## src/rtl/minized_gpio_pkg.sv

```systemverilog
// Shared field layout and identification constants for the GPIO EMIO input conditioner.
package minized_gpio_pkg;

    localparam int unsigned LEVEL_LSB   = 0;
    localparam int unsigned RISE_LSB    = 4;
    localparam int unsigned FALL_LSB    = 8;
    localparam int unsigned VERSION_LSB = 12;
    localparam int unsigned MAX_WIDTH   = 4;

    localparam logic [3:0] VERSION = 4'hA;

endpackage

```

## src/rtl/minized_gpio_inputs_debounce.sv

```systemverilog
// Single-pin conditioner: 2-flop synchronizer, stability counter and accepted level,
// with combinational rise/fall pulses on the accepting edge.
module gpio_debounce #(
    parameter int unsigned DEBOUNCE_CYCLES = 100000
) (
    input  logic clk,
    input  logic rstN,
    input  logic pin_i,
    output logic level_o,
    output logic rise_o,
    output logic fall_o
);

    localparam int unsigned    CW       = $clog2(DEBOUNCE_CYCLES);
    localparam logic [CW-1:0]  CNT_LAST = CW'(DEBOUNCE_CYCLES - 1);

    logic [1:0]    sync_q;
    logic          stable_q, stable_d;
    logic [CW-1:0] cnt_q, cnt_d;
    logic          accept;

    always_ff @(posedge clk or negedge rstN) begin
        if (!rstN) begin
            sync_q   <= '0;
            stable_q <= 1'b0;
            cnt_q    <= '0;
        end else begin
            sync_q   <= {sync_q[0], pin_i};
            stable_q <= stable_d;
            cnt_q    <= cnt_d;
        end
    end

    // The counter only runs while the synchronized pin disagrees with the accepted level.
    always_comb begin
        stable_d = stable_q;
        cnt_d    = cnt_q;
        accept   = 1'b0;
        if (sync_q[1] == stable_q) begin
            cnt_d = '0;
        end else if (cnt_q == CNT_LAST) begin
            accept   = 1'b1;
            stable_d = sync_q[1];
            cnt_d    = '0;
        end else begin
            cnt_d = cnt_q + CW'(1);
        end
    end

    assign level_o = stable_q;
    assign rise_o  = accept & sync_q[1];
    assign fall_o  = accept & ~sync_q[1];

endmodule

```

## src/rtl/minized_gpio_inputs.sv

```systemverilog
// Conditions PL pushbuttons/switches for the PS GPIO EMIO input bus: debounced levels,
// sticky rise/fall flags cleared by request edges on the EMIO output bus.
module minized_gpio_inputs
    import minized_gpio_pkg::*;
#(
    parameter int unsigned WIDTH           = 4,
    parameter int unsigned DEBOUNCE_CYCLES = 100000
) (
    input  logic             clk,
    input  logic             rstN,
    input  logic [WIDTH-1:0] pin_i,
    input  logic [15:0]      gpio_o,
    output logic [15:0]      gpio_i
);

    logic [WIDTH-1:0]   level, rise, fall;
    logic [WIDTH-1:0]   rise_flag_q, rise_flag_d;
    logic [WIDTH-1:0]   fall_flag_q, fall_flag_d;
    logic [2*WIDTH-1:0] clr_req, clr_q, clr_pulse_q;
    logic               unused_gpio_o;

    for (genvar n = 0; n < WIDTH; n++) begin : gen_lane
        gpio_debounce #(
            .DEBOUNCE_CYCLES(DEBOUNCE_CYCLES)
        ) u_deb (
            .clk    (clk),
            .rstN   (rstN),
            .pin_i  (pin_i[n]),
            .level_o(level[n]),
            .rise_o (rise[n]),
            .fall_o (fall[n])
        );
    end

    assign clr_req       = {gpio_o[FALL_LSB +: WIDTH], gpio_o[RISE_LSB +: WIDTH]};
    assign unused_gpio_o = ^gpio_o;

    // The request edge is itself registered, so a clear lands one edge after it is sampled.
    always_ff @(posedge clk or negedge rstN) begin
        if (!rstN) begin
            clr_q       <= '0;
            clr_pulse_q <= '0;
            rise_flag_q <= '0;
            fall_flag_q <= '0;
        end else begin
            clr_q       <= clr_req;
            clr_pulse_q <= clr_req & ~clr_q;
            rise_flag_q <= rise_flag_d;
            fall_flag_q <= fall_flag_d;
        end
    end

    // A set arriving with a clear wins so no event is lost.
    always_comb begin
        rise_flag_d = rise | (rise_flag_q & ~clr_pulse_q[WIDTH-1:0]);
        fall_flag_d = fall | (fall_flag_q & ~clr_pulse_q[2*WIDTH-1:WIDTH]);
    end

    always_comb begin
        gpio_i                          = '0;
        gpio_i[LEVEL_LSB +: WIDTH]      = level;
        gpio_i[RISE_LSB +: WIDTH]       = rise_flag_q;
        gpio_i[FALL_LSB +: WIDTH]       = fall_flag_q;
        gpio_i[VERSION_LSB +: 4]        = VERSION;
    end

endmodule

```

## config.mk

```make
export PLATFORM = ihp-sg13g2
export DESIGN_NAME = minized_gpio_inputs
export DESIGN_NICKNAME = d
export VERILOG_FILES = /design/src/rtl/minized_gpio_pkg.sv /design/src/rtl/minized_gpio_inputs_debounce.sv /design/src/rtl/minized_gpio_inputs.sv
export SDC_FILE = /design/constraint.sdc
export NUM_CORES = 1
export LEC_CHECK = 0
export ABC_CLOCK_PERIOD_IN_PS = 1200
export BUFFER_PORTS_ARGS = -buffer_cell sg13g2_buf_2
export CAP_MARGIN = 20
export CORE_MARGIN = 25
export CORE_UTILIZATION = 30
export CTS_BUF_LIST = sg13g2_buf_16
export DETAILED_ROUTE_END_ITERATION = 10
export GPL_TIMING_DRIVEN = 1
export PLACE_DENSITY_LB_ADDON = 0.08
export SETUP_SLACK_MARGIN = 0.02
export SYNTH_ARGS = -nofsm -noshare
export SYNTH_HDL_FRONTEND = slang
export SYNTH_SLANG_ARGS = --single-unit
export TNS_END_PERCENT = 50
```

## constraint.sdc

```tcl
create_clock -name clk -period 1.2 [get_ports clk]
set_input_delay 0.18 -clock clk [delete_from_list [all_inputs] [get_ports clk]]
set_output_delay 0.18 -clock clk [all_outputs]
set_load 0.005 [all_outputs]
```

==> results of run 1 <==
-- layer usage --
metal / track usage [%] / vias up
Metal1: - / 1756
Metal2: 8.96 / 1434
Metal3: 6.46 / 4
Metal4: 0 / 0
Metal5: 0 / -
-- per-stage QoR --
stage	setup WS [ns]	total power (W)	std cells	util, %	instance area [um^2]
after floorplan	0.142	0.00491	477	-	8850
after global placement	0.118	0.00499	509	31.1	9030
after detailed placement	0.102	0.00499	509	31.1	9030
after CTS	0.0853	0.00812	534	33.9	9840
after global routing	0.0200	0.00829	536	34.0	9880
final	0.130	0.00804	536	34.0	9880
-- power by group --
part	internal, W	switching [W]
Sequential	0.00475	0.0000325
Combinational	0.0000735	0.0000968
Clock	0.00206	0.00102
Total	0.00689	0.00115
-- what timing repair did --
action / 4_1_cts / 5_1_grt
endpoints found under the setup margin: 0 / 1
hold buffers: 0 / 2
resized for setup: 0 / 1
endpoints found under the hold margin: 0 / 2
-- cell families (layout without fill, tap and decap cells) --
| family | after synthesis | after routing | synth area share [%] |
|---|---|---|---|
| XOR/XNOR | 61 | 61 | 10.0 |
| AND/OR/NAND/NOR | 228 | 228 | 23.0 |
| other | 2 | 4 | 0.164 |
| multiplexers | 5 | 5 | 1.03 |
| AO/OA/AOI/OAI | 22 | 22 | 2.30 |
| flip-flops | 104 | 104 | 57.7 |
| buffers and inverters | 53 | 112 | 5.81 |
-- cell usage after synthesis --
library cell    n  area (um^2)
or3_1           4         50.8
nand2_1        19          138
xor2_1         20          290
and4_1          4         58.1
o21ai_1        15          136
buf_2          12          109
a21oi_1         6         54.4
nor2b_1        13          118
nand3_1        18          163
nor4_2          2         43.5
or2_1           7         63.5
nor2_1         81          588
or2_2           1         10.9
nor4_1         17          185
buf_8           7          165
nor3_1          7         63.5
inv_1          12         65.3
buf_1          20          145
a21o_1          1         12.7
and2_1          8         72.6
dfrbpq_1      104         5090
tielo           1         7.26
tiehi           1         7.26
mux2_1          5         90.7
xnor2_1        41          595
nand4_1        27          294
buf_4           2         29.0
nand2b_1       20          181
-- worst max-delay path, cell delays in order (launching register included) --
cell	delay (ns)
dfrbpq_1	0.22
nand4_1	0.14
buf_2	0.15
or3_1	0.20
or3_1	0.16
a21oi_1	0.08
-- final timing paths --
path	cells past startpoint	slack, ns	to
setup / recovery	5	0.13	gen_lane[1].u_deb.cnt_q[14]
hold / removal	1	0.05	gen_lane[0].u_deb.sync_q[0]
setup reg to reg	5	0.13	gen_lane[1].u_deb.cnt_q[14]
hold reg to reg	0	0.19	gen_lane[3].u_deb.sync_q[1]
max in group asynchronous	3	0.54	gen_lane[1].u_deb.sync_q[1]
min in group asynchronous	1	0.21	gen_lane[2].u_deb.sync_q[0]
-- flip-flops by register name (all words and copies together) (netlist names) --
| register | flops |
|---|---|
| gen_lane.u_deb.cnt_q | 68 |
| clr_pulse_q | 8 |
| clr_q | 8 |
| gen_lane.u_deb.sync_q | 8 |
| fall_flag_q | 4 |
| gen_lane.u_deb.level_o | 4 |
| rise_flag_q | 4 |
-- area by class of cell --
cell class / instances / area, um^2 / area share [%]
clock buffer: 17 / 771 / 7.81
clock inverter: 8 / 43.5 / 0.441
inverter: 12 / 65.3 / 0.661
multi-input combinational: 316 / 3210 / 32.5
sequential: 104 / 5090 / 51.6
tie: 4 / 29.0 / 0.294
timing repair buffer: 75 / 666 / 6.74
==> out/metrics.cfg, run 1 <==
[setup_path]
worstSetupStartpointType = flop
r2r-start = gen_lane[1].u_deb.cnt_q[2]
path_class = flop to flop
cp_max_fo = 8
cp.arrival_ns = 1.16
setup.worst_path.end_class = flop
cp-startpoint = gen_lane[1].u_deb.cnt_q[2]
worst_ep_required_time_ns = 1.29

[timing]
hold_viol = 0
drv_fanout = 1
fin_crit_ns = 1.07
maxClockFrequency_mhz = 934
slew_viol_final = 0
grt_setup_unrepaired = false
setup_viol = 0
fin_skew_ns = 0.0147
hold_slack_ns = 0.0495
setup-tns-final_ns = 0
period_share_pct = 89.2
tightest_slew_ns = 0.249
relSlewSlack_pct = 90.1

[finish]
flow.area_growth_from_synthesis_pct = 11.9
final_nets = 552
layout_common_cells = 104 x dfrbpq_1, 81 x nor2_1, 41 x xnor2_1
layout-drive-gt1-share_pct = 10.8
layout_commonest_cell = dfrbpq_1
antennaDiodeCount = 0
n_fill_cell = 1859

[floorplanning]
die_x_um = 222
rows = 45
tapCellCount = 0
die_h_um = 222
io_pins = 38
start_util_pct = 30.4
die-area_um2 = 49100
core_area_um2 = 29100

[global_routing]
grt_max_degree = 17
antenna_found_initial = 0
gr-total-overflow = 0
grt_util_all_layers_pct = 3.79
grt_pass1_vias = 3428
grt_pass1_wl_mm = 21.2

[min_path]
hp-class = input port to flop
hp-start = pin_i[0]

[clock_tree]
path_clk_slew_ns = 0.03
cts_max_level = 4
postCtsSetupRepairBufs = 0
cts_buffers = 17
clock_latency_ns = 0.22
clockBufferDepth = 2
numClockSinks = 104
cts_tree = built
cts_root_buf = buf_16

[pwr]
vdd_ir_drop_max_mv = 10.7
p_leak_nw = 1250
p_per_area_nw_per_um2 = 814

[synthesis]
syn_inst = 475
synth-seq-area-share_pct = 57.7
syn_area_per_cell_um2 = 18.6
synth.ff_latch_count = 104
synth_area_um2 = 8830
yosysUniqueCellTypes = 28
yosys_warnings = 1

[outcome]
status = finished with violations
violations = max-fanout violations

[flow_run]
max_cap_viol_count = 0

[placement]
port_buffers = 25
dpl.hpwl_mm = 9.44
gp_congestion = 0.482

[detailed_routing]
routed_wl_mm = 13.0
ant_nets = 0
vias = 3194
drt-metal2-wl_mm = 7.08
dr_wl_metal3_mm = 5.91
drt_iter0_markers = 120
dr_wl_metal4_um = 9
first_pass_iters = 4
via_per_inst = 5.96
drc = 0
wire_per_inst_um = 24.3
top_layer = Metal4

No activity file was read; power rests on OpenSTA's default activity.
==> inputs of run 2 (changes only) <==
- CELL_PAD_IN_SITES_DETAIL_PLACEMENT: not set -> 1
- CELL_PAD_IN_SITES_GLOBAL_PLACEMENT: not set -> 1
==> out/metrics.cfg, run 2 (synthesized netlist as in run 1, its figures left out) <==
[outcome]
status = finished with violations  ; unchanged
violations = max-fanout violations  ; unchanged

[min_path]
hp-start = pin_i[3]  ; was pin_i[0]
hp-class = input port to flop  ; unchanged
hold_path_end = gen_lane[3].u_deb.sync_q[0]  ; was gen_lane[0].u_deb.sync_q[0]
whs_path_depth = 1  ; unchanged

[placement]
port_buffers = 25  ; unchanged
dpl_cell_area_um2 = 9010  ; was 9030 um^2
dpl.hpwl_mm = 10.3  ; was 9.44 mm
gp_congestion = 0.494  ; was 0.482

[clock_tree]
cts_tree = built  ; unchanged
cts_root_buf = buf_16  ; unchanged
cts_max_level = 4  ; unchanged
cts_buffers = 17  ; unchanged
numClockSinks = 104  ; unchanged
clock_latency_ns = 0.22  ; about the same
path_clk_slew_ns = 0.03  ; about the same
clockBufferDepth = 2  ; unchanged

[timing]
fin_crit_ns = 1.07  ; about the same
tightest_slew_ns = 0.271  ; was 0.249 ns
maxClockFrequency_mhz = 932  ; was 934 MHz
fin_skew_ns = 0.00632  ; was 0.0147 ns
grt_setup_unrepaired = true  ; was false
setup-tns-final_ns = 0  ; unchanged
relSlewSlack_pct = 89.2  ; was 90.1%
hold_slack_ns = 0.0497  ; was 0.0495 ns
drv_fanout = 1  ; unchanged
setup_viol = 0  ; unchanged
period_share_pct = 89.4  ; was 89.2%
slew_viol_final = 0  ; unchanged
hold_viol = 0  ; unchanged

[detailed_routing]
ant_nets = 0  ; unchanged
routed_wl_mm = 13.9  ; was 13.0 mm
drt_iter0_markers = 100  ; was 120
first_pass_iters = 6  ; was 4
wire_per_inst_um = 26.0  ; was 24.3 um
vias = 3263  ; was 3194
drc = 0  ; unchanged
via_per_inst = 6.09  ; was 5.96

[setup_path]
r2r-start = gen_lane[1].u_deb.cnt_q[1]  ; was gen_lane[1].u_deb.cnt_q[2]
worst-path-buf-inv = 1  ; unchanged
cp_max_fo = 8  ; unchanged
ff2ff_path_depth = 5  ; unchanged
crit_path_cell_trace = nand4_1 -> buf_1 -> or3_1 -> or3_1 -> a21oi_1  ; was nand4_1 -> buf_2 -> or3_1 -> or3_1 -> a21oi_1
setup.worst_path.end_class = flop  ; unchanged
path_class = flop to flop  ; unchanged
crit_top_cell = or3_1  ; unchanged
ff2ff_setup_slack_ns = 0.13  ; about the same
crit_path_max_incr_delay_ns = 0.22  ; about the same
worst_ep_required_time_ns = 1.30  ; was 1.29 ns
path_depth = 5  ; unchanged
cpMaxStageDelayCell = dfrbpq_1  ; unchanged
rr_endpoint = gen_lane[1].u_deb.cnt_q[14]  ; unchanged
worstSetupStartpointType = flop  ; unchanged
cp_top_family = simple AND/OR/NAND/NOR gates  ; unchanged
cp.arrival_ns = 1.17  ; was 1.16 ns

[pwr]
combPwrFrac_pct = 2.0  ; was 2.1%
vdd_ir_drop_max_mv = 9.40  ; was 10.7 mV
p_per_area_nw_per_um2 = 820  ; was 814 nW/um^2
p_sw_w = 0.00118  ; was 0.00115 W
intPower_w = 0.00688  ; was 0.00689 W
switching_share_pct = 14.6  ; was 14.3%
power_frac_clock_pct = 38.6  ; was 38.4%
finalPower_w = 0.00806  ; was 0.00804 W
p_leak_nw = 1210  ; was 1250 nW
p_seq_share_pct = 59.3  ; was 59.5%

[finish]
final_nets = 552  ; unchanged
n_fill_cell = 2013  ; was 1859
layout_common_cells = 104 x dfrbpq_1, 81 x nor2_1, 41 x xnor2_1  ; unchanged
largest-register = gen_lane.u_deb.cnt_q  ; unchanged
largest_reg_flops = 68  ; unchanged
layout_commonest_cell = dfrbpq_1  ; unchanged
fin_area_um2 = 9830  ; was 9880 um^2
antennaDiodeCount = 0  ; unchanged
flow.area_growth_from_synthesis_pct = 11.3  ; was 11.9%
layout-drive-gt1-share_pct = 10.4  ; was 10.8%
final_core_util_pct = 33.8  ; was 34.0%

[flow_run]
max_cap_viol_count = 0  ; unchanged

[floorplanning]
die_x_um = 222  ; unchanged
io_pins = 38  ; unchanged
rows = 45  ; unchanged
tapCellCount = 0  ; unchanged
die-area_um2 = 49100  ; unchanged
die_h_um = 222  ; unchanged
core_area_um2 = 29100  ; unchanged
start_util_pct = 30.4  ; unchanged

[global_routing]
grt_util_all_layers_pct = 4.15  ; was 3.79%
gr-total-overflow = 0  ; unchanged
antenna_found_initial = 0  ; unchanged
grt_pass1_vias = 3656  ; was 3428
grt_pass1_wl_mm = 23.0  ; was 21.2 mm
grt_max_degree = 17  ; unchanged

[run 2: repair_timing]
| item | CTS | global route |
|---|---|---|
| setup buffers | 0 | 0 |
| setup endpoints to repair | 0 | 2 |
| gates resized for setup | 0 | 0 |
| hold buffers | 0 | 0 |
[run 2: final cells by class]
type	instances	area (um^2)	share of cell area (%)
clock buffers	17	771	7.85
multi-input cells	316	3210	32.7
clock inverters	8	43.5	0.443
flip-flops and latches	104	5090	51.8
inverters	12	65.3	0.665
repair buffers	75	615	6.26
tie cells	4	29.0	0.295
[run 2: worst max path at each step]
stage | startpoint | endpoint | slack [ns]
6_report | gen_lane[1].u_deb.cnt_q[1] | gen_lane[1].u_deb.cnt_q[14] | 0.13
2_1_floorplan | gen_lane[0].u_deb.cnt_q[0] | gen_lane[0].u_deb.cnt_q[14] | 0.14
3_3_place_gp | gen_lane[1].u_deb.cnt_q[0] | gen_lane[1].u_deb.cnt_q[14] | 0.13
3_5_place_dp | gen_lane[3].u_deb.cnt_q[0] | gen_lane[3].u_deb.cnt_q[16] | 0.1
5_1_grt | gen_lane[0].u_deb.cnt_q[2] | gen_lane[0].u_deb.cnt_q[12] | 0.004
4_1_cts | gen_lane[3].u_deb.cnt_q[0] | gen_lane[3].u_deb.cnt_q[16] | 0.08
[run 2: power by group through the flow]
stage | clock, W | combinational, W | sequential, W
final | 0.00311 | 0.000165 | 0.00478
after global routing | 0.00331 | 0.000192 | 0.00479
after CTS | 0.00319 | 0.000172 | 0.00478
after detailed placement | 0 | 0.000171 | 0.00482
after global placement | 0 | 0.000169 | 0.00482
after floorplan | 0 | 0.0000911 | 0.00481
[run 2: per-stage QoR]
| step | worst slack [ns] | instances |
|---|---|---|
| finish | 0.127 | 536 |
| global route | 0.00351 | 536 |
| CTS | 0.0844 | 536 |
| detailed placement | 0.0971 | 511 |
| global placement | 0.126 | 511 |
| floorplan | 0.142 | 477 |
[run 2: layer usage]
metal   wire length [um]  up-vias  share of wire (%)  track usage (%)
Metal1                 -     1757                  -                -
Metal5                 0        -                  0                0
Metal3              6710        4                 48             7.07
Metal2              7180     1502                 52             9.82
Metal4                30        0               0.22                0
==> inputs of run 3 (changes only) <==
- SYNTH_HIERARCHICAL: not set -> 1
==> out/metrics.cfg, run 3 <==
[setup_path]
worst-path-buf-inv = 1  ; unchanged
crit_path_max_incr_delay_ns = 0.21  ; was 0.22 ns
worstSetupStartpointType = flop  ; unchanged
cpMaxStageDelayCell = dfrbpq_1  ; unchanged
r2r-start = gen_lane[0].u_deb/cnt_q[2]  ; was gen_lane[1].u_deb.cnt_q[1]
path_class = flop to flop  ; unchanged
cp-startpoint = gen_lane[0].u_deb/cnt_q[2]  ; was gen_lane[1].u_deb.cnt_q[1]
setup.worst_path.end_class = flop  ; unchanged
cp.arrival_ns = 1.20  ; was 1.17 ns
crit_path_cell_trace = and4_1 -> nand2_1 -> nor4_1 -> buf_1 -> mux2_1  ; was nand4_1 -> buf_1 -> or3_1 -> or3_1 -> a21oi_1
cp_top_family = simple AND/OR/NAND/NOR gates  ; unchanged
cp_max_fo = 4  ; was 8
worst_ep_required_time_ns = 1.30  ; about the same

[floorplanning]
die-area_um2 = 48800  ; was 49100 um^2
io_pins = 38  ; unchanged
die_h_um = 221  ; was 222 um
tapCellCount = 0  ; unchanged
rows = 44  ; was 45
die_x_um = 221  ; was 222 um
core_area_um2 = 28300  ; was 29100 um^2
start_util_pct = 31.0  ; was 30.4%

[timing]
fin_skew_ns = 0.00301  ; was 0.00632 ns
relSlewSlack_pct = 90.7  ; was 89.2%
tightest_slew_ns = 0.233  ; was 0.271 ns
grt_setup_unrepaired = true  ; unchanged
setup-tns-final_ns = 0  ; unchanged
period_share_pct = 91.5  ; was 89.4%
hold_viol = 0  ; unchanged
slew_viol_final = 0  ; unchanged
drv_fanout = 1  ; unchanged
fin_crit_ns = 1.10  ; was 1.07 ns
maxClockFrequency_mhz = 911  ; was 932 MHz
setup_viol = 0  ; unchanged

[clock_tree]
path_clk_slew_ns = 0.03  ; about the same
cts_root_buf = buf_16  ; unchanged
clock_latency_ns = 0.22  ; about the same
clockBufferDepth = 2  ; unchanged
cts_tree = built  ; unchanged
ctsHoldBuffers = 0  ; unchanged
cts_buffers = 17  ; unchanged
numClockSinks = 104  ; unchanged
cts_max_level = 4  ; unchanged

[detailed_routing]
routed_wl_mm = 15.7  ; was 13.9 mm
first_pass_iters = 4  ; was 6
ant_nets = 0  ; unchanged
dr_wl_metal4_um = 185  ; was 30 um
vias = 3688  ; was 3263
drc = 0  ; unchanged
wire_per_inst_um = 26.1  ; was 26.0 um
dr_wl_metal3_mm = 7.04  ; was 6.71 mm
drt_iter0_markers = 138  ; was 100
drt-metal2-wl_mm = 8.44  ; was 7.18 mm
via_per_inst = 6.16  ; was 6.09

[outcome]
violations = max-fanout violations  ; unchanged
status = finished with violations  ; unchanged

[synthesis]
yosys.area_share.simple_pct = 24.1  ; was 23.0%
synth-seq-area-share_pct = 58.2  ; was 57.7%
synth.ff_latch_count = 104  ; unchanged
synth_common_cells = 104 x dfrbpq_1, 68 x nor2_1, 32 x xnor2_1  ; was 104 x dfrbpq_1, 81 x nor2_1, 41 x xnor2_1
synth_area_um2 = 8750  ; was 8830 um^2
synth_mux_area_share_pct = 0.829  ; was 1.03%
synth_largest_area_cell = dfrbpq_1  ; unchanged
synth_compound_area_share_pct = 5.72  ; was 2.30%
syn_area_per_cell_um2 = 18.5  ; was 18.6 um^2
yosysUniqueCellTypes = 26  ; was 28
synth_area_leaders = dfrbpq_1 58%, nor2_1 5.6%, xnor2_1 5.3%, nand4_1 3.0%, nor4_1 3.0%  ; was dfrbpq_1 58%, xnor2_1 6.7%, nor2_1 6.7%, nand4_1 3.3%, xor2_1 3.3%
syn_inst = 474  ; was 475
synth_comb_area_leader = simple AND/OR/NAND/NOR gates  ; unchanged
synth-xor-area-share_pct = 7.96  ; was 10.0%
yosysMostFrequentCell = dfrbpq_1  ; unchanged
yosys_warnings = 7  ; was 1
synth_ff_type = dfrbpq_1  ; unchanged
synth_top_area_share_pct = 58.2  ; was 57.7%

[global_routing]
grt_util_all_layers_pct = 4.53  ; was 4.15%
grt_pass1_wl_mm = 25.6  ; was 23.0 mm
antenna_found_initial = 0  ; unchanged
grt_pass1_vias = 4032  ; was 3656
grt_max_degree = 17  ; unchanged
gr-total-overflow = 0  ; unchanged

[finish]
multi_input_comb_area_um2 = 3410  ; was 3210 um^2
flow.area_growth_from_synthesis_pct = 18.7  ; was 11.3%
layout_common_cells = 104 x dfrbpq_1, 68 x nor2_1, 66 x buf_1  ; was 104 x dfrbpq_1, 81 x nor2_1, 41 x xnor2_1
n_fill_cell = 1954  ; was 2013
layout_commonest_cell = dfrbpq_1  ; unchanged
final_nets = 615  ; was 552
antennaDiodeCount = 0  ; unchanged
largest_reg_flops = 68  ; unchanged
layout-drive-gt1-share_pct = 12.0  ; was 10.4%
final_core_util_pct = 36.8  ; was 33.8%
seqCellArea_um2 = 5090  ; unchanged
largest-register = gen_lane.u_deb/cnt_q  ; was gen_lane.u_deb.cnt_q

[pwr]
power_frac_clock_pct = 38.6  ; about the same
vdd_ir_drop_max_mv = 24.7  ; was 9.40 mV
p_seq_share_pct = 59.3  ; about the same
p_sw_w = 0.00118  ; about the same
p_per_area_nw_per_um2 = 776  ; was 820 nW/um^2
switching_share_pct = 14.6  ; about the same
p_leak_nw = 1120  ; was 1210 nW
intPower_w = 0.00688  ; about the same
combPwrFrac_pct = 2.2  ; was 2.0%

[min_path]
hp-start = pin_i[3]  ; unchanged
hp-class = input port to flop  ; unchanged

[placement]
gp_congestion = 0.475  ; was 0.494
dpl.hpwl_mm = 12.0  ; was 10.3 mm
port_buffers = 25  ; unchanged

[flow_run]
max_cap_viol_count = 0  ; unchanged

==> run 3: logic make-up (layout without fill, tap and decap cells) <==
| family | Yosys count | after routing |
|---|---|---|
| AOI/OAI and AO/OA | 52 | 52 |
| xor gates and xnor gates | 48 | 48 |
| buffers and inverters | 36 | 159 |
| DFF | 104 | 104 |
| muxes | 4 | 4 |
| other | 2 | 4 |
| and+or+nand+nor | 228 | 228 |
==> run 3: final timing paths <==
kind                                                     to  slack, ns  cells after the start
worst max-delay path              gen_lane[0].u_deb/level_o       0.10                      5
worst min-delay path            gen_lane[3].u_deb/sync_q[0]       0.05                      1
worst max register to register    gen_lane[0].u_deb/level_o       0.10                      5
worst min register to register  gen_lane[2].u_deb/sync_q[1]       0.19                      0
max in group asynchronous       gen_lane[3].u_deb/cnt_q[11]       0.56                      3
min in group asynchronous                    clr_pulse_q[5]       0.25                      1
==> run 3: timing repair <==
item / in CTS / in global routing
endpoints found under the setup margin: 0 / 25
gates resized for setup: 0 / 8
setup buffers: 0 / 2
==> run 3: routing by layer <==
layer	vias to the layer above	track usage, %	part of all wire (%)
Metal1	1963	-	-
Metal2	1687	11.2	54
Metal3	38	7.36	45
Metal4	0	0.0182	1.2
Metal5	-	0	0
==> run 3: worst register-to-register path: stages (launching register included) <==
cell      delay (ns)
dfrbpq_1        0.21
and4_1          0.19
nand2_1         0.11
nor4_1          0.17
buf_1           0.13
mux2_1          0.17
==> run 3: power by group through the flow <==
| stage | Sequential (W) | Clock [W] | Combinational (W) |
|---|---|---|---|
| after global routing | 0.00478 | 0.00330 | 0.000203 |
| final | 0.00478 | 0.00311 | 0.000176 |
| after global placement | 0.00481 | 0 | 0.000175 |
| after detailed placement | 0.00481 | 0 | 0.000182 |
| after CTS | 0.00478 | 0.00318 | 0.000181 |
| after floorplan | 0.00482 | 0 | 0.0000580 |
==> run 3: per-stage QoR <==
stage	hold WS (ns)	cells	setup slack (ns)	area, um^2	power (W)
3_3_place_gp	0.186	572	0.0871	9520	0.00499
3_5_place_dp	0.186	572	0.0423	9520	0.00500
6_report	0.0493	599	0.102	10400	0.00806
5_1_grt	0.0214	599	0.00471	10400	0.00828
2_1_floorplan	0.184	476	0.155	8770	0.00488
4_1_cts	0.0266	597	0.0496	10300	0.00814
==> run 3: final cells by class <==
class / instances / area share [%]
Sequential cell: 104 / 49.0
Clock inverter: 8 / 0.419
Multi-Input combinational cell: 332 / 32.9
Timing Repair Buffer: 110 / 8.59
Tie cell: 4 / 0.279
Inverter: 24 / 1.40
Clock buffer: 17 / 7.42
